===== src/rtl/shift_normalizer_pkg.sv =====
// Shared types and constants for the shift_normalizer block.
package shift_normalizer_pkg;

  typedef enum logic [1:0] {
    IDLE  = 2'd0,
    SHIFT = 2'd1,
    DONE  = 2'd2
  } state_t;

  localparam int WIDTH_DEF = 32;
  localparam int CW_DEF    = 6;
  localparam int STEPS     = 5;

endpackage


===== src/rtl/shift_normalizer_step.sv =====
// One binary-search step of the normalizer.
// CLZ (mode=0): take when the top k bits are all zero.
// CLS (mode=1): take when the top k+1 bits are all equal.
// When take is set, the caller uses shifted = work << k (zero fill).
module shift_normalizer_step #(
  parameter int WIDTH = 32,
  parameter int CW    = $clog2(WIDTH) + 1
) (
  input  logic [WIDTH-1:0] work,
  input  logic [CW-1:0]    k,
  input  logic             mode,
  output logic             take,
  output logic [WIDTH-1:0] shifted
);

  logic [WIDTH-1:0] mask_k, mask_k1, top_k, top_k1;

  // Build masks for the top k / k+1 bits and test them.
  always_comb begin
    mask_k  = ~({WIDTH{1'b1}} >> k);
    mask_k1 = ~({WIDTH{1'b1}} >> (k + CW'(1)));
    top_k   = work & mask_k;
    top_k1  = work & mask_k1;
    if (mode) take = (top_k1 == '0) || (top_k1 == mask_k1);
    else      take = (top_k == '0);
    shifted = work << k;
  end

endmodule


===== src/rtl/shift_normalizer.sv =====
// Multi-cycle normalizer: CLZ / CLS shift count plus normalized operand,
// using a fixed-latency binary search (one step per cycle).
// Optional macro SHIFT_NORMALIZER_BACK2BACK_EN lets a new operand be
// accepted on the same edge the result is consumed.
module shift_normalizer
  import shift_normalizer_pkg::*;
#(
  parameter int WIDTH = WIDTH_DEF,
  parameter int CW    = $clog2(WIDTH) + 1
) (
  input  logic             clk,
  input  logic             rst_n,
  input  logic             in_valid,
  output logic             in_ready,
  input  logic [WIDTH-1:0] in_data,
  input  logic             in_signed,
  output logic             out_valid,
  input  logic             out_ready,
  output logic [CW-1:0]    out_count,
  output logic [WIDTH-1:0] out_norm,
  output logic             out_zero
);

  localparam int LOG2W = $clog2(WIDTH);
  localparam int SW    = $clog2(LOG2W);
  localparam logic [SW-1:0] STEP_INIT = SW'(LOG2W - 1);

  state_t           state_q, state_d;
  logic [WIDTH-1:0] work_q;
  logic [CW-1:0]    cnt_q;
  logic             mode_q;
  logic             zero_q;
  logic [SW-1:0]    step_q;

  logic [CW-1:0]    k;
  logic             take;
  logic [WIDTH-1:0] work_sh;
  logic             accept;
  logic             zero_det;
  logic             last_step;
  logic [CW-1:0]    res_cnt;
  logic [WIDTH-1:0] res_norm;

  assign k         = CW'(1) << step_q;
  assign accept    = in_valid && in_ready;
  assign last_step = (state_q == SHIFT) && (step_q == '0);
  assign out_valid = (state_q == DONE);
  assign zero_det  = in_signed ? ((in_data == '0) || (&in_data)) : (in_data == '0);
  assign res_cnt   = take ? (cnt_q + k) : cnt_q;
  assign res_norm  = take ? work_sh : work_q;

  shift_normalizer_step #(.WIDTH(WIDTH), .CW(CW)) u_step (
    .work    (work_q),
    .k       (k),
    .mode    (mode_q),
    .take    (take),
    .shifted (work_sh)
  );

  // State register.
  always_ff @(posedge clk or negedge rst_n) begin
    if (!rst_n) state_q <= IDLE;
    else        state_q <= state_d;
  end

  // Next state and input-side ready.
  always_comb begin
    state_d  = state_q;
    in_ready = 1'b0;
    case (state_q)
      IDLE: begin
        in_ready = rst_n;
        if (accept) state_d = SHIFT;
      end
      SHIFT: begin
        if (step_q == '0) state_d = DONE;
      end
      DONE: begin
`ifdef SHIFT_NORMALIZER_BACK2BACK_EN
        in_ready = rst_n && out_ready;
`endif
        if (out_ready) state_d = accept ? SHIFT : IDLE;
      end
      default: state_d = IDLE;
    endcase
  end

  // Search datapath: load on accept, one conditional shift per SHIFT cycle.
  always_ff @(posedge clk or negedge rst_n) begin
    if (!rst_n) begin
      work_q <= '0;
      cnt_q  <= '0;
      mode_q <= 1'b0;
      zero_q <= 1'b0;
      step_q <= STEP_INIT;
    end else if (accept) begin
      work_q <= in_data;
      cnt_q  <= '0;
      mode_q <= in_signed;
      zero_q <= zero_det;
      step_q <= STEP_INIT;
    end else if (state_q == SHIFT) begin
      work_q <= res_norm;
      cnt_q  <= res_cnt;
      // Park the index at its start value once the search finishes.
      step_q <= (step_q == '0) ? STEP_INIT : step_q - SW'(1);
    end
  end

  // Result registers: captured on entry to DONE, held until the next result.
  always_ff @(posedge clk or negedge rst_n) begin
    if (!rst_n) begin
      out_count <= '0;
      out_norm  <= '0;
      out_zero  <= 1'b0;
    end else if (last_step) begin
      out_zero <= zero_q;
      // All-zero CLZ operand reports the full width; search alone tops out at WIDTH-1.
      if (zero_q && !mode_q) begin
        out_count <= CW'(WIDTH);
        out_norm  <= '0;
      end else begin
        out_count <= res_cnt;
        out_norm  <= res_norm;
      end
    end
  end

endmodule


===== config.mk =====
export PLATFORM = ihp-sg13g2
export DESIGN_NAME = shift_normalizer
export DESIGN_NICKNAME = d
export VERILOG_FILES = /design/src/rtl/shift_normalizer_pkg.sv /design/src/rtl/shift_normalizer_step.sv /design/src/rtl/shift_normalizer.sv
export SDC_FILE = /design/constraint.sdc
export NUM_CORES = 1
export LEC_CHECK = 0
export ABC_CLOCK_PERIOD_IN_PS = 2500
export BUFFER_PORTS_ARGS = -buffer_cell sg13g2_buf_4
export CAP_MARGIN = 20
export CORE_MARGIN = 24
export CORE_UTILIZATION = 55
export DETAILED_ROUTE_END_ITERATION = 7
export GPL_ROUTABILITY_DRIVEN = 0
export HOLD_SLACK_MARGIN = 0.02
export PLACE_DENSITY = 0.75
export SETUP_SLACK_MARGIN = 0.2
export SLEW_MARGIN = 10
export SYNTH_ARGS = -nofsm -noshare
export SYNTH_HDL_FRONTEND = slang
export SYNTH_HIERARCHICAL = 1
export SYNTH_SLANG_ARGS = --single-unit

===== constraint.sdc =====
create_clock -name clk -period 2.5 [get_ports clk]
set_clock_uncertainty 0.15 [all_clocks]
set_input_delay 0.25 -clock clk [delete_from_list [all_inputs] [get_ports clk]]
set_output_delay 0.25 -clock clk [all_outputs]
set_load 0.05 [all_outputs]

### Yosys cells after proc, flatten, opt, wreduce, memory -nomap -nowiden

Cells that the tools add are included.

* $add $sub $neg: 3
* eq/ne operators: 6
* shift-type cells: 4
* mux-type cells: 19
* bitwise operators: 4
* reduce and logical (&&, ||, !) cells: 14

Operators by type and width (number)
* 32-bit 2-to-1 mux: 4
* 32-bit zero test: 3
* 32-bit bitwise AND: 2
* 32-bit NOT: 2
* 32-bit by 6-bit >> shifter with 32-bit output, first input constant: 2
* 32-bit == test: 1
* 32-bit AND reduction: 1
* 32-bit by 6-bit << shifter with 32-bit output: 1
* 6-bit 2-to-1 mux: 4
* 3-bit 2-to-1 mux: 3
* 6-bit by 1-bit adder with 6-bit output, second input constant: 1
* 6-bit adder: 1
* 2-bit 2-to-1 mux: 3
* 2-bit case mux with 3 select lines: 1
* 1-bit by 3-bit << shifter with 6-bit output, first input constant: 1
* 1-bit 2-to-1 mux: 4
* 2-bit != test, second input constant: 2
* 1-bit logical AND: 3
* 3-bit zero test: 1
* 3-bit AND reduction: 1
* 3-bit by 1-bit subtractor with 3-bit output, second input constant: 1
* 2-bit by 1-bit == test with 1-bit output, second input constant: 1
* 2-bit == test, second input constant: 1
* 2-bit zero test: 1
* other kinds (4): 5

* register bits after elaboration: 84
* output and inout bits: 41
* word-level logic and storage cells: 59

### Logic depth before layout (Yosys ltp)

Gate-level depths: netlist of the first run.

* depth after elaboration: 11
* depth in mapped cells: 19

### Cells and area by module

The synthesis of the first run kept the hierarchy.

By module, submodules not included
* shift_normalizer: times used 1, cells an instance 438, area each 7792.2 um2, sequential area each 4115.1 um2
* shift_normalizer_step: times used 1, cells an instance 473, area each 5217.5 um2, sequential area each 0.0 um2

### Worst setup path after synthesis of the first run

No wires, ideal clock.

* path type: reg2reg
* start: reg step_q[2]
* end: reg out_norm[11]
* library setup time: 0.118 ns
* data arrival time: 2.213 ns
* required time: 2.232 ns
* setup slack: 0.019 ns
* stages on the path, launching flop included: 19
* buffers on the path: 6
* clock period less this slack: 2.481 ns
* path through: dfrbpq_1 > nor2b_2 > and2_1 > buf_2 > buf_4 > nand3_1 > buf_2 > nor2_1 > buf_2 > nor3_1 > nor4_1 > and4_1 > nand4_1 > nand3_1 > buf_2 > buf_1 > mux2_1 > a22oi_1 > inv_1

* word-level cells in the longest chain between the ends: 10
* elaborated cells between the ends (all ways): 18
* those cells by class: add/sub: 1; eq/ne: 1; shift: 4; mux: 3; bitwise: 4; reduce/logical: 5

RTL lines
* start: declaration: line shift_normalizer.sv:33 `logic [SW-1:0] step_q;`
* start signal: assignment: line shift_normalizer.sv:106 `step_q <= (step_q == '0) ? STEP_INIT : step_q - SW'(1);`
* 1-bit by 3-bit << shifter with 6-bit output *: line shift_normalizer.sv:44 `assign k = CW'(1) << step_q;`
* net k[0]: line shift_normalizer.sv:35 `logic [CW-1:0] k;`
* 6-bit by 1-bit adder with 6-bit output: line shift_normalizer_step.sv:21 `mask_k1 = ~({WIDTH{1'b1}} >> (k + CW'(1)));`
* 32-bit by 6-bit >> shifter with 32-bit output: line shift_normalizer_step.sv:21
* 32-bit NOT: line shift_normalizer_step.sv:21
* 32-bit bitwise AND: line shift_normalizer_step.sv:23 `top_k1 = work & mask_k1;`
* 32-bit == test or 32-bit zero test (tied branches): line shift_normalizer_step.sv:24 `if (mode) take = (top_k1 == '0) || (top_k1 == mask_k1);`
* 1-bit logical OR: line shift_normalizer_step.sv:24
* 1-bit 2-to-1 mux *: line shift_normalizer_step.sv:24
* net take: line shift_normalizer.sv:36 `logic take;`
* 32-bit 2-to-1 mux *: line shift_normalizer.sv:50 `assign res_norm = take ? work_sh : work_q;`
* 32-bit 2-to-1 mux *: line shift_normalizer.sv:119 `if (zero_q && !mode_q) begin`
* end signal: assignment: line shift_normalizer.sv:124 `out_norm <= res_norm;`
* end: declaration: line shift_normalizer.sv:20 `output logic [WIDTH-1:0] out_norm,`

The timed path passes the listed nets; every way through them passes the cells marked *.
A chain may end at the register's enable or synchronous reset.

### Final worst setup path of the first run

* start: reg step_q[0]
* end: reg work_q[5]

* word-level cells in the longest chain between the ends: 11
* elaborated cells between the ends (all ways): 17
* those cells by class: add/sub: 1; eq/ne: 1; shift: 4; mux: 4; bitwise: 4; reduce/logical: 3

RTL lines
* 1-bit by 3-bit << shifter with 6-bit output *: line shift_normalizer.sv:44
* 6-bit by 1-bit adder with 6-bit output: line shift_normalizer_step.sv:21
* 32-bit by 6-bit >> shifter with 32-bit output: line shift_normalizer_step.sv:21
* 32-bit NOT: line shift_normalizer_step.sv:21
* 32-bit bitwise AND: line shift_normalizer_step.sv:23
* 32-bit == test or 32-bit zero test (tied branches): line shift_normalizer_step.sv:24
* 1-bit logical OR: line shift_normalizer_step.sv:24
* 1-bit 2-to-1 mux *: line shift_normalizer_step.sv:24
* net take: line shift_normalizer.sv:36
* 32-bit 2-to-1 mux *: line shift_normalizer.sv:50
* 32-bit 2-to-1 mux *: line shift_normalizer.sv:102 `end else if (state_q == SHIFT) begin`
* 32-bit 2-to-1 mux *: line shift_normalizer.sv:96 `end else if (accept) begin`
* end signal: assignment: line shift_normalizer.sv:97 `work_q <= in_data;`
* end signal: assignment: line shift_normalizer.sv:103 `work_q <= res_norm;`
* end: declaration: line shift_normalizer.sv:29 `logic [WIDTH-1:0] work_q;`

The timed path passes the listed nets; every way through them passes the cells marked *. The select of a mux whose other input is x is not followed.

==> impl_metrics.env, run 1 <==
export IMPL_status="finished with violations"
export IMPL_violations="max-fanout violations, negative setup slack"
export IMPL_h_tree_depth=4
export IMPL_clk_latency_ps=300
export IMPL_p_per_area_nw_per_um2=655
export IMPL_cap_violations=0
export IMPL_grt_pass1_vias=7862
export IMPL_synth_main_ff_cell="dfrbpq_1"
export IMPL_syn_inst=911
export IMPL_rows=40
export IMPL_synth_compound_area_share_pct=17.6
export IMPL_fp_dieW_um=202
export IMPL_start_kind="flop"
export IMPL_worstSetupEndpointType="flop"
export IMPL_synth_seq_cells=84
export IMPL_grt_overflow_total=0
export IMPL_cts_tree="built"
export IMPL_grt_usage_pct=11.5
export IMPL_crit_path_top_delay_cell="dfrbpq_2"
export IMPL_synthXorXnorAreaFrac_pct=0.781
export IMPL_ys_types=35
export IMPL_timing_fmax_ghz=0.391
export IMPL_numCtsBuffers=17
export IMPL_dr_wl_metal4_mm=3.62
export IMPL_top_layer_used="Metal5"
export IMPL_slowest_delay_ps=210
export IMPL_hp_class="in2reg"
export IMPL_whs_ps=37.2
export IMPL_via_per_inst=7.00
export IMPL_path_class="reg2reg"
export IMPL_dr_pass1_iters=5
export IMPL_fillCellCount=1052
export IMPL_muxShareOfSynthArea_pct=17.6
export IMPL_synth_nets=948
export IMPL_tapcell_inserted=0
export IMPL_die_area_um2=40700
export IMPL_nNetsFinal=1205
export IMPL_path_max_fanout=7
export IMPL_grt_pass1_wl_mm=55.1
export IMPL_drive_gt1_share_pct=17.3
export IMPL_grt_max_degree=17
export IMPL_hpwl_mm=28.7
export IMPL_critical_path_top_delay_family="simple AND/OR/NAND/NOR gates"
export IMPL_startpoint="step_q[0]"
export IMPL_place_ws_ps=-197
export IMPL_synth_comb_area_leader="simple AND/OR/NAND/NOR gates"
export IMPL_drtIter0Drc=663
export IMPL_cts_sinks=84
export IMPL_area_growth_syn_to_layout_pct=28.6
export IMPL_vias=8266
export IMPL_io_buffers=77
export IMPL_synth_seq_area_share_pct=31.6
export IMPL_setup_viol=32
export IMPL_ir_worst_vdd_mv=17.6
export IMPL_fin_crit_ps=2560
export IMPL_worst_slew_pin_slew_ps=351
export IMPL_synth_area_um2=13000
export IMPL_power_leakage_nw=550
export IMPL_syn_area_per_cell_um2=14.3
export IMPL_grt_antenna_before_repair=0
export IMPL_arrival_ps=2600
export IMPL_synthSimpleGateAreaFrac_pct=22.0
export IMPL_final_max_slew_viol_count=0
export IMPL_path_buf_inv=7
export IMPL_io_pins=78
export IMPL_required_ps=2540
export IMPL_worstPathCellList="buf_8 > nor2b_2 > and2_2 > buf_1 > nand3_1 > nor2_2 > buf_8 > a21oi_1 > a221oi_1 > and4_1 > nand4_1 > nand3_1 > buf_8 > nand2b_1 > o21ai_1 > buf_8 > buf_8 > buf_2 > nand2_1 > nand2_1"
export IMPL_die_y_um=202
export IMPL_max_slew_margin_pct=86.0
export IMPL_drc_errors=0
export IMPL_period_share_pct=102
export IMPL_cp_common_cell="buf_8"
export IMPL_rr_startpoint="step_q[0]"
export IMPL_core_um2=23200
export IMPL_drv_fanout=1
export IMPL_drt_wirelength_per_cell_um=31.3
export IMPL_metal3_length_mm=16.1
export IMPL_min_delay_start="in_data[15]"
export IMPL_diodes=0
export IMPL_clkTransAtPathRegs_ps=30
export IMPL_timing_final_hold_violations=0
export IMPL_ant_nets=0
export IMPL_rsz0062_at_grt="true"
export IMPL_finalWorstSetupSlack_ps=-60.0
export IMPL_ys_warn_count=4
export IMPL_cts_root_buf="buf_8"
export IMPL_drt_total_wl_mm=36.9
export IMPL_start_util_pct=56.0
export IMPL_wl_metal2_mm=17.0
export IMPL_cts_buffer_depth=2
-- cells by family (layout without fill, tap and decap cells) --
family                    count (synthesis)  in the layout
and+or+nand+nor                         328            328
DFF                                      84             84
AOI/OAI and AO/OA                       221            221
buffers and inverters                   147            417
muxes                                   124            124
xor gates and xnor gates                  7              7
-- synth_stat cells, drive strengths merged (4+ instances only) --
| cell type | n | area share [%] |
|---|---|---|
| or2 | 13 | 0.91 |
| a221oi | 12 | 1.3 |
| nor4 | 17 | 1.4 |
| and3 | 10 | 0.98 |
| a22oi | 84 | 7.0 |
| a21o | 19 | 1.9 |
| mux2 | 122 | 17 |
| xnor2 | 4 | 0.45 |
| nand3 | 22 | 1.5 |
| nor2b | 7 | 0.57 |
| nand2b | 18 | 1.3 |
| and4 | 5 | 0.56 |
| a21oi | 44 | 3.1 |
| nand4 | 19 | 1.6 |
| nor3 | 20 | 1.5 |
| nand3b | 5 | 0.49 |
| o21ai | 62 | 4.3 |
| nand2 | 110 | 6.2 |
| nor2 | 58 | 3.2 |
| dfrbpq | 84 | 32 |
| inv | 60 | 2.5 |
| buf | 87 | 7.9 |
| and2 | 20 | 1.4 |
-- final cells by class --
cell class,instances,area (um^2),share of cell area [%]
clock buffers,20,771,4.61
clock inverters,12,65.3,0.390
inverters,60,328,1.96
multi-input cells,680,7650,45.7
flip-flops and latches,84,4120,24.6
repair buffers,325,3800,22.7
-- per-layer routing --
metal   track usage (%)  vias up
Metal1                -     3833
Metal3             18.0      575
Metal4            0.935       22
Metal5           0.0590        -
Metal2             28.1     3836
-- worst min-delay path, delay by kind of cell --
kind	cells	cell delay (ps)
buffers and inverters	1	70
and+or+nand+nor	1	40
AOI/OAI and AO/OA	1	60
-- report_power, final --
part | total [mW] | switching [mW] | internal (mW)
Clock | 1.44 | 0.450 | 0.986
Sequential | 2.91 | 0.406 | 2.50
Combinational | 6.63 | 3.32 | 3.31
-- what timing repair did --
item                       4_1_cts  5_1_grt
pin swaps                       23       36
resized for setup               68       26
gates cloned                     0        0
setup buffers                   14       20
hold endpoints to repair        10        6
hold buffers                    10        6
setup endpoints to repair       76       76
-- sequential cells by signal (all words and copies together) (netlist names) --
register   cells
cnt_q          6
out_norm      32
out_zero       1
mode_q         1
work_q        32
out_count      6
zero_q         1
step_q         3
state_q        2
-- per-stage QoR --
stage	instances	utilization (%)	total power [mW]	TNS, ps	area [um^2]
global placement	1099	63.7	8.39	-4970	14800
finish	1181	72.1	11.0	-456	16700
detailed placement	1099	63.7	8.44	-7960	14800
CTS	1155	70.1	10.4	0	16300
floorplan	911	-	6.73	0	13100
global route	1181	72.1	11.5	-9660	16700
-- placed cells by master (no fill, tap or decap), types with 3 or more instances in the layout --
master         count
a21o_1            18
a21oi_1           42
a221oi_1          12
a22oi_1           84
and2_1            17
and2_2             3
and3_1             8
and4_1             4
buf_1            164
buf_16            22
buf_2             34
buf_4             83
buf_8             26
dfrbpq_1          81
dfrbpq_2           3
dlygate4sd3_1     16
inv_1             71
mux2_1           120
nand2_1           97
nand2_2           13
nand2b_1          17
nand3_1           22
nand3b_1           5
nand4_1           19
nor2_1            55
nor2_2             3
nor2b_1            4
nor2b_2            3
nor3_1            19
nor4_1            15
o21ai_1           62
or2_1             12
xnor2_1            4
xor2_1             3
-- path summary, 6_finish.rpt --
check                                     to  slack [ps]  depth (start not counted)
min in group asynchronous       out_norm[15]         370                          2
worst min register to register  out_count[1]         140                          2
worst max-delay path               work_q[5]         -60                         20
max in group asynchronous         state_q[0]         660                          7
worst min-delay path              work_q[15]          40                          3
worst max register to register     work_q[5]         -60                         20
Note: power is estimated with default switching activity, not from simulation.
==> run 2: changes to the inputs <==
- CORE_UTILIZATION: 55 -> 30
- PLACE_DENSITY: 0.75 -> 0.43
==> impl_metrics.env, run 2 (synthesized netlist as in run 1, its figures left out) <==
export IMPL_numCtsBuffers=17
export IMPL_drv_fanout=1
export IMPL_path_buf_inv=9
export IMPL_placed_cells=1113
export IMPL_hold_depth=3
export IMPL_path_class="reg2reg"
export IMPL_setup_viol=47
export IMPL_die_y_um=256
export IMPL_area_growth_syn_to_layout_pct=32.1
export IMPL_worstPathCellList="inv_2 > and3_2 > buf_1 > nand3_1 > buf_2 > buf_2 > a21o_1 > o21ai_1 > a21oi_1 > and4_1 > nand4_1 > nand3_1 > buf_2 > buf_1 > buf_2 > buf_1 > a22oi_1 > buf_1 > a21oi_1 > a21oi_1"
export IMPL_top_regs="out_norm: 32 flops, work_q: 32 flops"
export IMPL_io_pins=78
export IMPL_switching_power_mw=4.30
export IMPL_p_per_area_nw_per_um2=640
export IMPL_tapcell_inserted=0
export IMPL_io_buffers=77
export IMPL_die_area_um2=65700
export IMPL_rows=54
export IMPL_rr_startpoint="step_q[1]"
export IMPL_whs_ps=49.3
export IMPL_cts_buffer_depth=2
export IMPL_finalWorstSetupSlack_ps=-53.5
export IMPL_total_power_mw=11.0
export IMPL_final_common_cell="buf_1"
export IMPL_r2r_end="cnt_q[4]"
export IMPL_via_per_inst=6.57
export IMPL_p_int_mw=6.70
export IMPL_grt_antenna_before_repair=0
export IMPL_clkTransAtPathRegs_ps=30
export IMPL_drc_errors=0
export IMPL_grt_usage_pct=8.30
export IMPL_crit_path_top_delay_cell="dfrbpq_2"
export IMPL_start_kind="flop"
export IMPL_slowest_delay_ps=210
export IMPL_required_ps=2530
export IMPL_drt_wirelength_per_cell_um=34.1
export IMPL_path_max_fanout=6
export IMPL_hpwl_mm=33.4
export IMPL_drtIter0Drc=450
export IMPL_grt_pass1_wl_mm=61.1
export IMPL_p_seq_share_pct=26.4
export IMPL_stdcell_count=1208
export IMPL_r2r_slack_ps=-50
export IMPL_dr_pass1_iters=5
export IMPL_critical_path_top_delay_family="buffers and inverters"
export IMPL_h_tree_depth=4
export IMPL_drt_total_wl_mm=41.2
export IMPL_timing_fmax_ghz=0.392
export IMPL_rsz0062_at_grt="true"
export IMPL_vias=7933
export IMPL_cts_root_buf="buf_8"
export IMPL_violations="max-fanout violations, negative setup slack"
export IMPL_fp_dieW_um=256
export IMPL_hp_class="in2reg"
export IMPL_min_delay_start="in_data[18]"
export IMPL_start_util_pct=30.7
export IMPL_grt_pass1_vias=8166
export IMPL_nNetsFinal=1232
export IMPL_grt_overflow_total=0
export IMPL_combPwrFrac_pct=60.1
export IMPL_max_slew_margin_pct=85.3
export IMPL_power_leakage_nw=1690
export IMPL_core_um2=42400
export IMPL_worst_slew_pin_slew_ps=369
export IMPL_final_max_slew_viol_count=0
export IMPL_cts_sinks=84
export IMPL_worstSetupEndpointType="flop"
export IMPL_p_sw_share_pct=39.1
export IMPL_fin_crit_ps=2550
export IMPL_clk_latency_ps=310
export IMPL_drive_gt1_share_pct=19.5
export IMPL_diodes=0
export IMPL_clockPowerShare_pct=13.5
export IMPL_timing_final_hold_violations=0
export IMPL_holdPathEnd="work_q[18]"
export IMPL_place_ws_ps=-39.3
export IMPL_worstRegToRegCells=20
export IMPL_status="finished with violations"
export IMPL_arrival_ps=2580
export IMPL_period_share_pct=102
export IMPL_grt_max_degree=17
export IMPL_cap_violations=0
export IMPL_cts_tree="built"
export IMPL_ir_worst_vdd_mv=11.7
export IMPL_fin_tns_setup_ps=-823
export IMPL_ant_nets=0
export IMPL_layout_common_cells="buf_1 (174), mux2_1 (120), a22oi_1 (84), buf_4 (84), dfrbpq_1 (81)"
[run 2: cell types whose count changed in the layout (fill, tap and decap cells not counted), sizes merged]
cell         before  now
dlygate4sd3      16   29
buf             329  343
[run 2: what timing repair did]
| action | 4_1_cts | 5_1_grt |
|---|---|---|
| setup buffers | 28 | 6 |
| setup endpoints to repair | 76 | 76 |
| hold endpoints to repair | 26 | 3 |
| gates cloned | 0 | 0 |
| hold buffers | 26 | 3 |
| gates resized for setup | 77 | 17 |
| pin swaps | 33 | 3 |
[run 2: how the worst max path moves through the flow]
stage | start | slack [ps] | endpoint | cells past startpoint
final | step_q[1] | -50 | cnt_q[4] | 20
after global routing | step_q[1] | -210 | work_q[3] | 17
after CTS | step_q[1] | 20 | work_q[17] | 19
after detailed placement | step_q[0] | -40 | work_q[28] | 18
after global placement | step_q[0] | -50 | out_count[4] | 15
after floorplan | step_q[2] | 210 | out_count[4] | 18
[run 2: layer usage]
metal / GRT usage [%] / wire length, um / vias up
Metal1: - / - / 3882
Metal2: 19.8 / 20900 / 3810
Metal3: 13.8 / 18900 / 238
Metal4: 0.152 / 1410 / 3
Metal5: 0 / 12 / -
[run 2: power groups by stage]
stage / Sequential (mW) / Clock (mW) / Combinational [mW]
global placement: 2.92 / 0 / 5.94
global route: 2.96 / 1.57 / 7.10
floorplan: 3.07 / 0 / 3.66
CTS: 2.90 / 1.51 / 6.46
detailed placement: 2.91 / 0 / 5.88
finish: 2.91 / 1.48 / 6.61
[run 2: worst min-delay path: stages]
cell     delay (ps)
buf_4            70
a22oi_1          70
nand2_2          40
[run 2: final cells by class]
| type | count | area, um^2 |
|---|---|---|
| Clock inverter | 12 | 65.3 |
| Timing Repair Buffer | 352 | 4120 |
| Inverter | 60 | 334 |
| Sequential cell | 84 | 4120 |
| Clock buffer | 20 | 771 |
| Multi-Input combinational cell | 680 | 7770 |
| Fill cell | 2718 | 25200 |
[run 2: metrics by stage]
step,area [um^2],util [%]
after CTS,17000,40.1
final,17200,40.5
after detailed placement,15100,35.5
after global placement,15100,35.5
after global routing,17200,40.5
after floorplan,13100,-
==> run 3: changes to the inputs <==
- ABC_AREA: unset -> 1
- PLACE_DENSITY: 0.43 -> 0.44
==> impl_metrics.env, run 3 <==
export IMPL_arrival_ps=2580
export IMPL_io_buffers=77
export IMPL_ant_nets=0
export IMPL_syn_inst=1104
export IMPL_ys_warn_count=4
export IMPL_p_sw_share_pct=44.6
export IMPL_clk_latency_ps=300
export IMPL_drtIter0Drc=591
export IMPL_synth_area_um2=12600
export IMPL_grt_antenna_before_repair=0
export IMPL_hpwl_mm=36.6
export IMPL_start_util_pct=30.7
export IMPL_rows=53
export IMPL_slowest_delay_ps=210
export IMPL_syn_area_per_cell_um2=11.4
export IMPL_period_share_pct=103
export IMPL_path_class="reg2reg"
export IMPL_cap_violations=0
export IMPL_layout_common_cells="nand2_1 (247), o21ai_1 (200), buf_1 (197)"
export IMPL_cp_common_cell="nand2_2"
export IMPL_path_max_fanout=7
export IMPL_netlist_top_cells_area="dfrbpq_1 (33%), nand2_1 (17%), o21ai_1 (14%)"
export IMPL_status="finished with violations"
export IMPL_fin_tns_setup_ps=-1110
export IMPL_io_pins=78
export IMPL_grt_usage_pct=8.88
export IMPL_drv_fanout=1
export IMPL_area_growth_syn_to_layout_pct=35.5
export IMPL_ys_types=35
export IMPL_grt_max_degree=17
export IMPL_metal3_length_mm=20.8
export IMPL_cts_buffer_depth=2
export IMPL_die_area_um2=63900
export IMPL_timing_fmax_ghz=0.389
export IMPL_timing_final_hold_violations=0
export IMPL_clockPowerShare_pct=12.5
export IMPL_clkTransAtPathRegs_ps=30
export IMPL_cts_root_buf="buf_8"
export IMPL_violations="max-fanout violations, negative setup slack"
export IMPL_core_um2=41000
export IMPL_top_regs="out_norm: 32 flops, work_q: 32 flops"
export IMPL_total_power_mw=11.7
export IMPL_cts_sinks=84
export IMPL_path_buf_inv=8
export IMPL_die_y_um=253
export IMPL_diodes=0
export IMPL_finalWorstSetupSlack_ps=-67.5
export IMPL_worstSetupEndpointType="flop"
export IMPL_max_slew_margin_pct=83.0
export IMPL_dr_pass1_iters=4
export IMPL_synth_seq_area_share_pct=32.7
export IMPL_p_int_mw=6.48
export IMPL_via_per_inst=6.02
export IMPL_grt_overflow_total=0
export IMPL_tapcell_inserted=0
export IMPL_whs_ps=38.4
export IMPL_synth_nets=1141
export IMPL_switching_power_mw=5.22
export IMPL_synth_seq_cells=84
export IMPL_synth_main_ff_cell="dfrbpq_1"
export IMPL_hp_class="in2reg"
export IMPL_dr_wl_metal4_mm=1.74
export IMPL_combPwrFrac_pct=60.7
export IMPL_power_leakage_nw=1590
export IMPL_setup_viol=48
export IMPL_p_seq_share_pct=26.7
export IMPL_cts_tree="built"
export IMPL_h_tree_depth=4
export IMPL_drt_wirelength_per_cell_um=30.4
export IMPL_numCtsBuffers=17
export IMPL_drive_gt1_share_pct=17.5
export IMPL_wl_metal2_mm=20.7
export IMPL_fp_dieW_um=253
export IMPL_drt_total_wl_mm=43.3
export IMPL_required_ps=2520
export IMPL_yosysTopAreaCell="dfrbpq_1"
export IMPL_vias=8576
export IMPL_synth_top_area_share_pct=32.7
export IMPL_grt_pass1_vias=8774
export IMPL_drc_errors=0
export IMPL_fin_crit_ps=2570
export IMPL_critical_path_top_delay_family="simple AND/OR/NAND/NOR gates"
export IMPL_ys_top_cells_by_count="nand2_1 (295), o21ai_1 (200), inv_1 (133)"
export IMPL_yosysMostFrequentCell="nand2_1"
export IMPL_grt_pass1_wl_mm=64.0
export IMPL_rsz0062_at_grt="true"
export IMPL_final_common_cell="nand2_1"
export IMPL_final_max_slew_viol_count=0
export IMPL_nNetsFinal=1449
export IMPL_p_per_area_nw_per_um2=686
export IMPL_ir_worst_vdd_mv=53.4
export IMPL_worst_slew_pin_slew_ps=426
export IMPL_crit_path_top_delay_cell="dfrbpq_2"
export IMPL_start_kind="flop"
[run 3: path summary, 6_finish.rpt]
check	startpoint	slack, ps	cells after the start	end
hold reg to reg	out_norm[0]	140	2	out_norm[0]
hold / removal	in_data[30]	40	3	work_q[30]
setup reg to reg	step_q[0]	-70	25	work_q[2]
max in group asynchronous	rst_n	800	6	out_norm[24]
min in group asynchronous	rst_n	400	2	out_norm[3]
setup / recovery	step_q[0]	-70	25	work_q[2]
[run 3: tightest hold or removal path, cell delays in order]
cell and delay (ps):
buf_4 70, a22oi_1 80, o21ai_1 50
[run 3: layer usage]
layer	up-vias	share of wire (%)	track usage, %
Metal3	239	48	15.3
Metal5	-	0.014	0.0267
Metal4	2	4.0	0.155
Metal2	4017	48	20.5
Metal1	4318	-	-
[run 3: per-stage QoR]
| stage | utilization (%) | std cells | worst slack [ps] | area [um^2] |
|---|---|---|---|---|
| final | 41.6 | 1425 | -67.5 | 17100 |
| after global routing | 41.6 | 1425 | -284 | 17100 |
| after CTS | 40.9 | 1419 | -51.3 | 16700 |
| after detailed placement | 36.5 | 1342 | -170 | 14900 |
| after global placement | 36.5 | 1342 | -146 | 14900 |
| after floorplan | - | 1104 | 191 | 12800 |
[run 3: cells by family (layout without fill, tap and decap cells)]
| logic type | Yosys count | after routing | share of synthesized area (%) |
|---|---|---|---|
| and+or+nand+nor | 518 | 518 | 32.9 |
| DFF | 84 | 84 | 32.7 |
| muxes | 5 | 5 | 0.721 |
| xor gates and xnor gates | 8 | 8 | 0.923 |
| AOI/OAI and AO/OA | 288 | 288 | 21.6 |
| buffers and inverters | 201 | 522 | 11.2 |
[run 3: what timing repair did]
item | CTS | global route
pin swaps | 48 | 19
resized for setup | 66 | 39
hold buffers | 25 | 1
setup buffers | 20 | 5
setup endpoints to repair | 76 | 76
endpoints found under the hold margin | 25 | 5
[run 3: power by group through the flow]
stage               Combinational (mW)  Sequential [mW]  Clock (mW)
floorplan                         3.74             3.32           0
global placement                  6.38             3.15           0
detailed placement                6.30             3.15           0
CTS                               6.80             3.14        1.49
global route                      7.78             3.20        1.55
finish                            7.10             3.13        1.47
[run 3: cell type report]
class                      instances  area (um^2)
fill                            2725        23900
multi-input combinational        819         7290
sequential                        84         4120
timing repair buffer             352         4020
inverter                         138          787
clock buffer                      20          771
clock inverter                    12         65.3
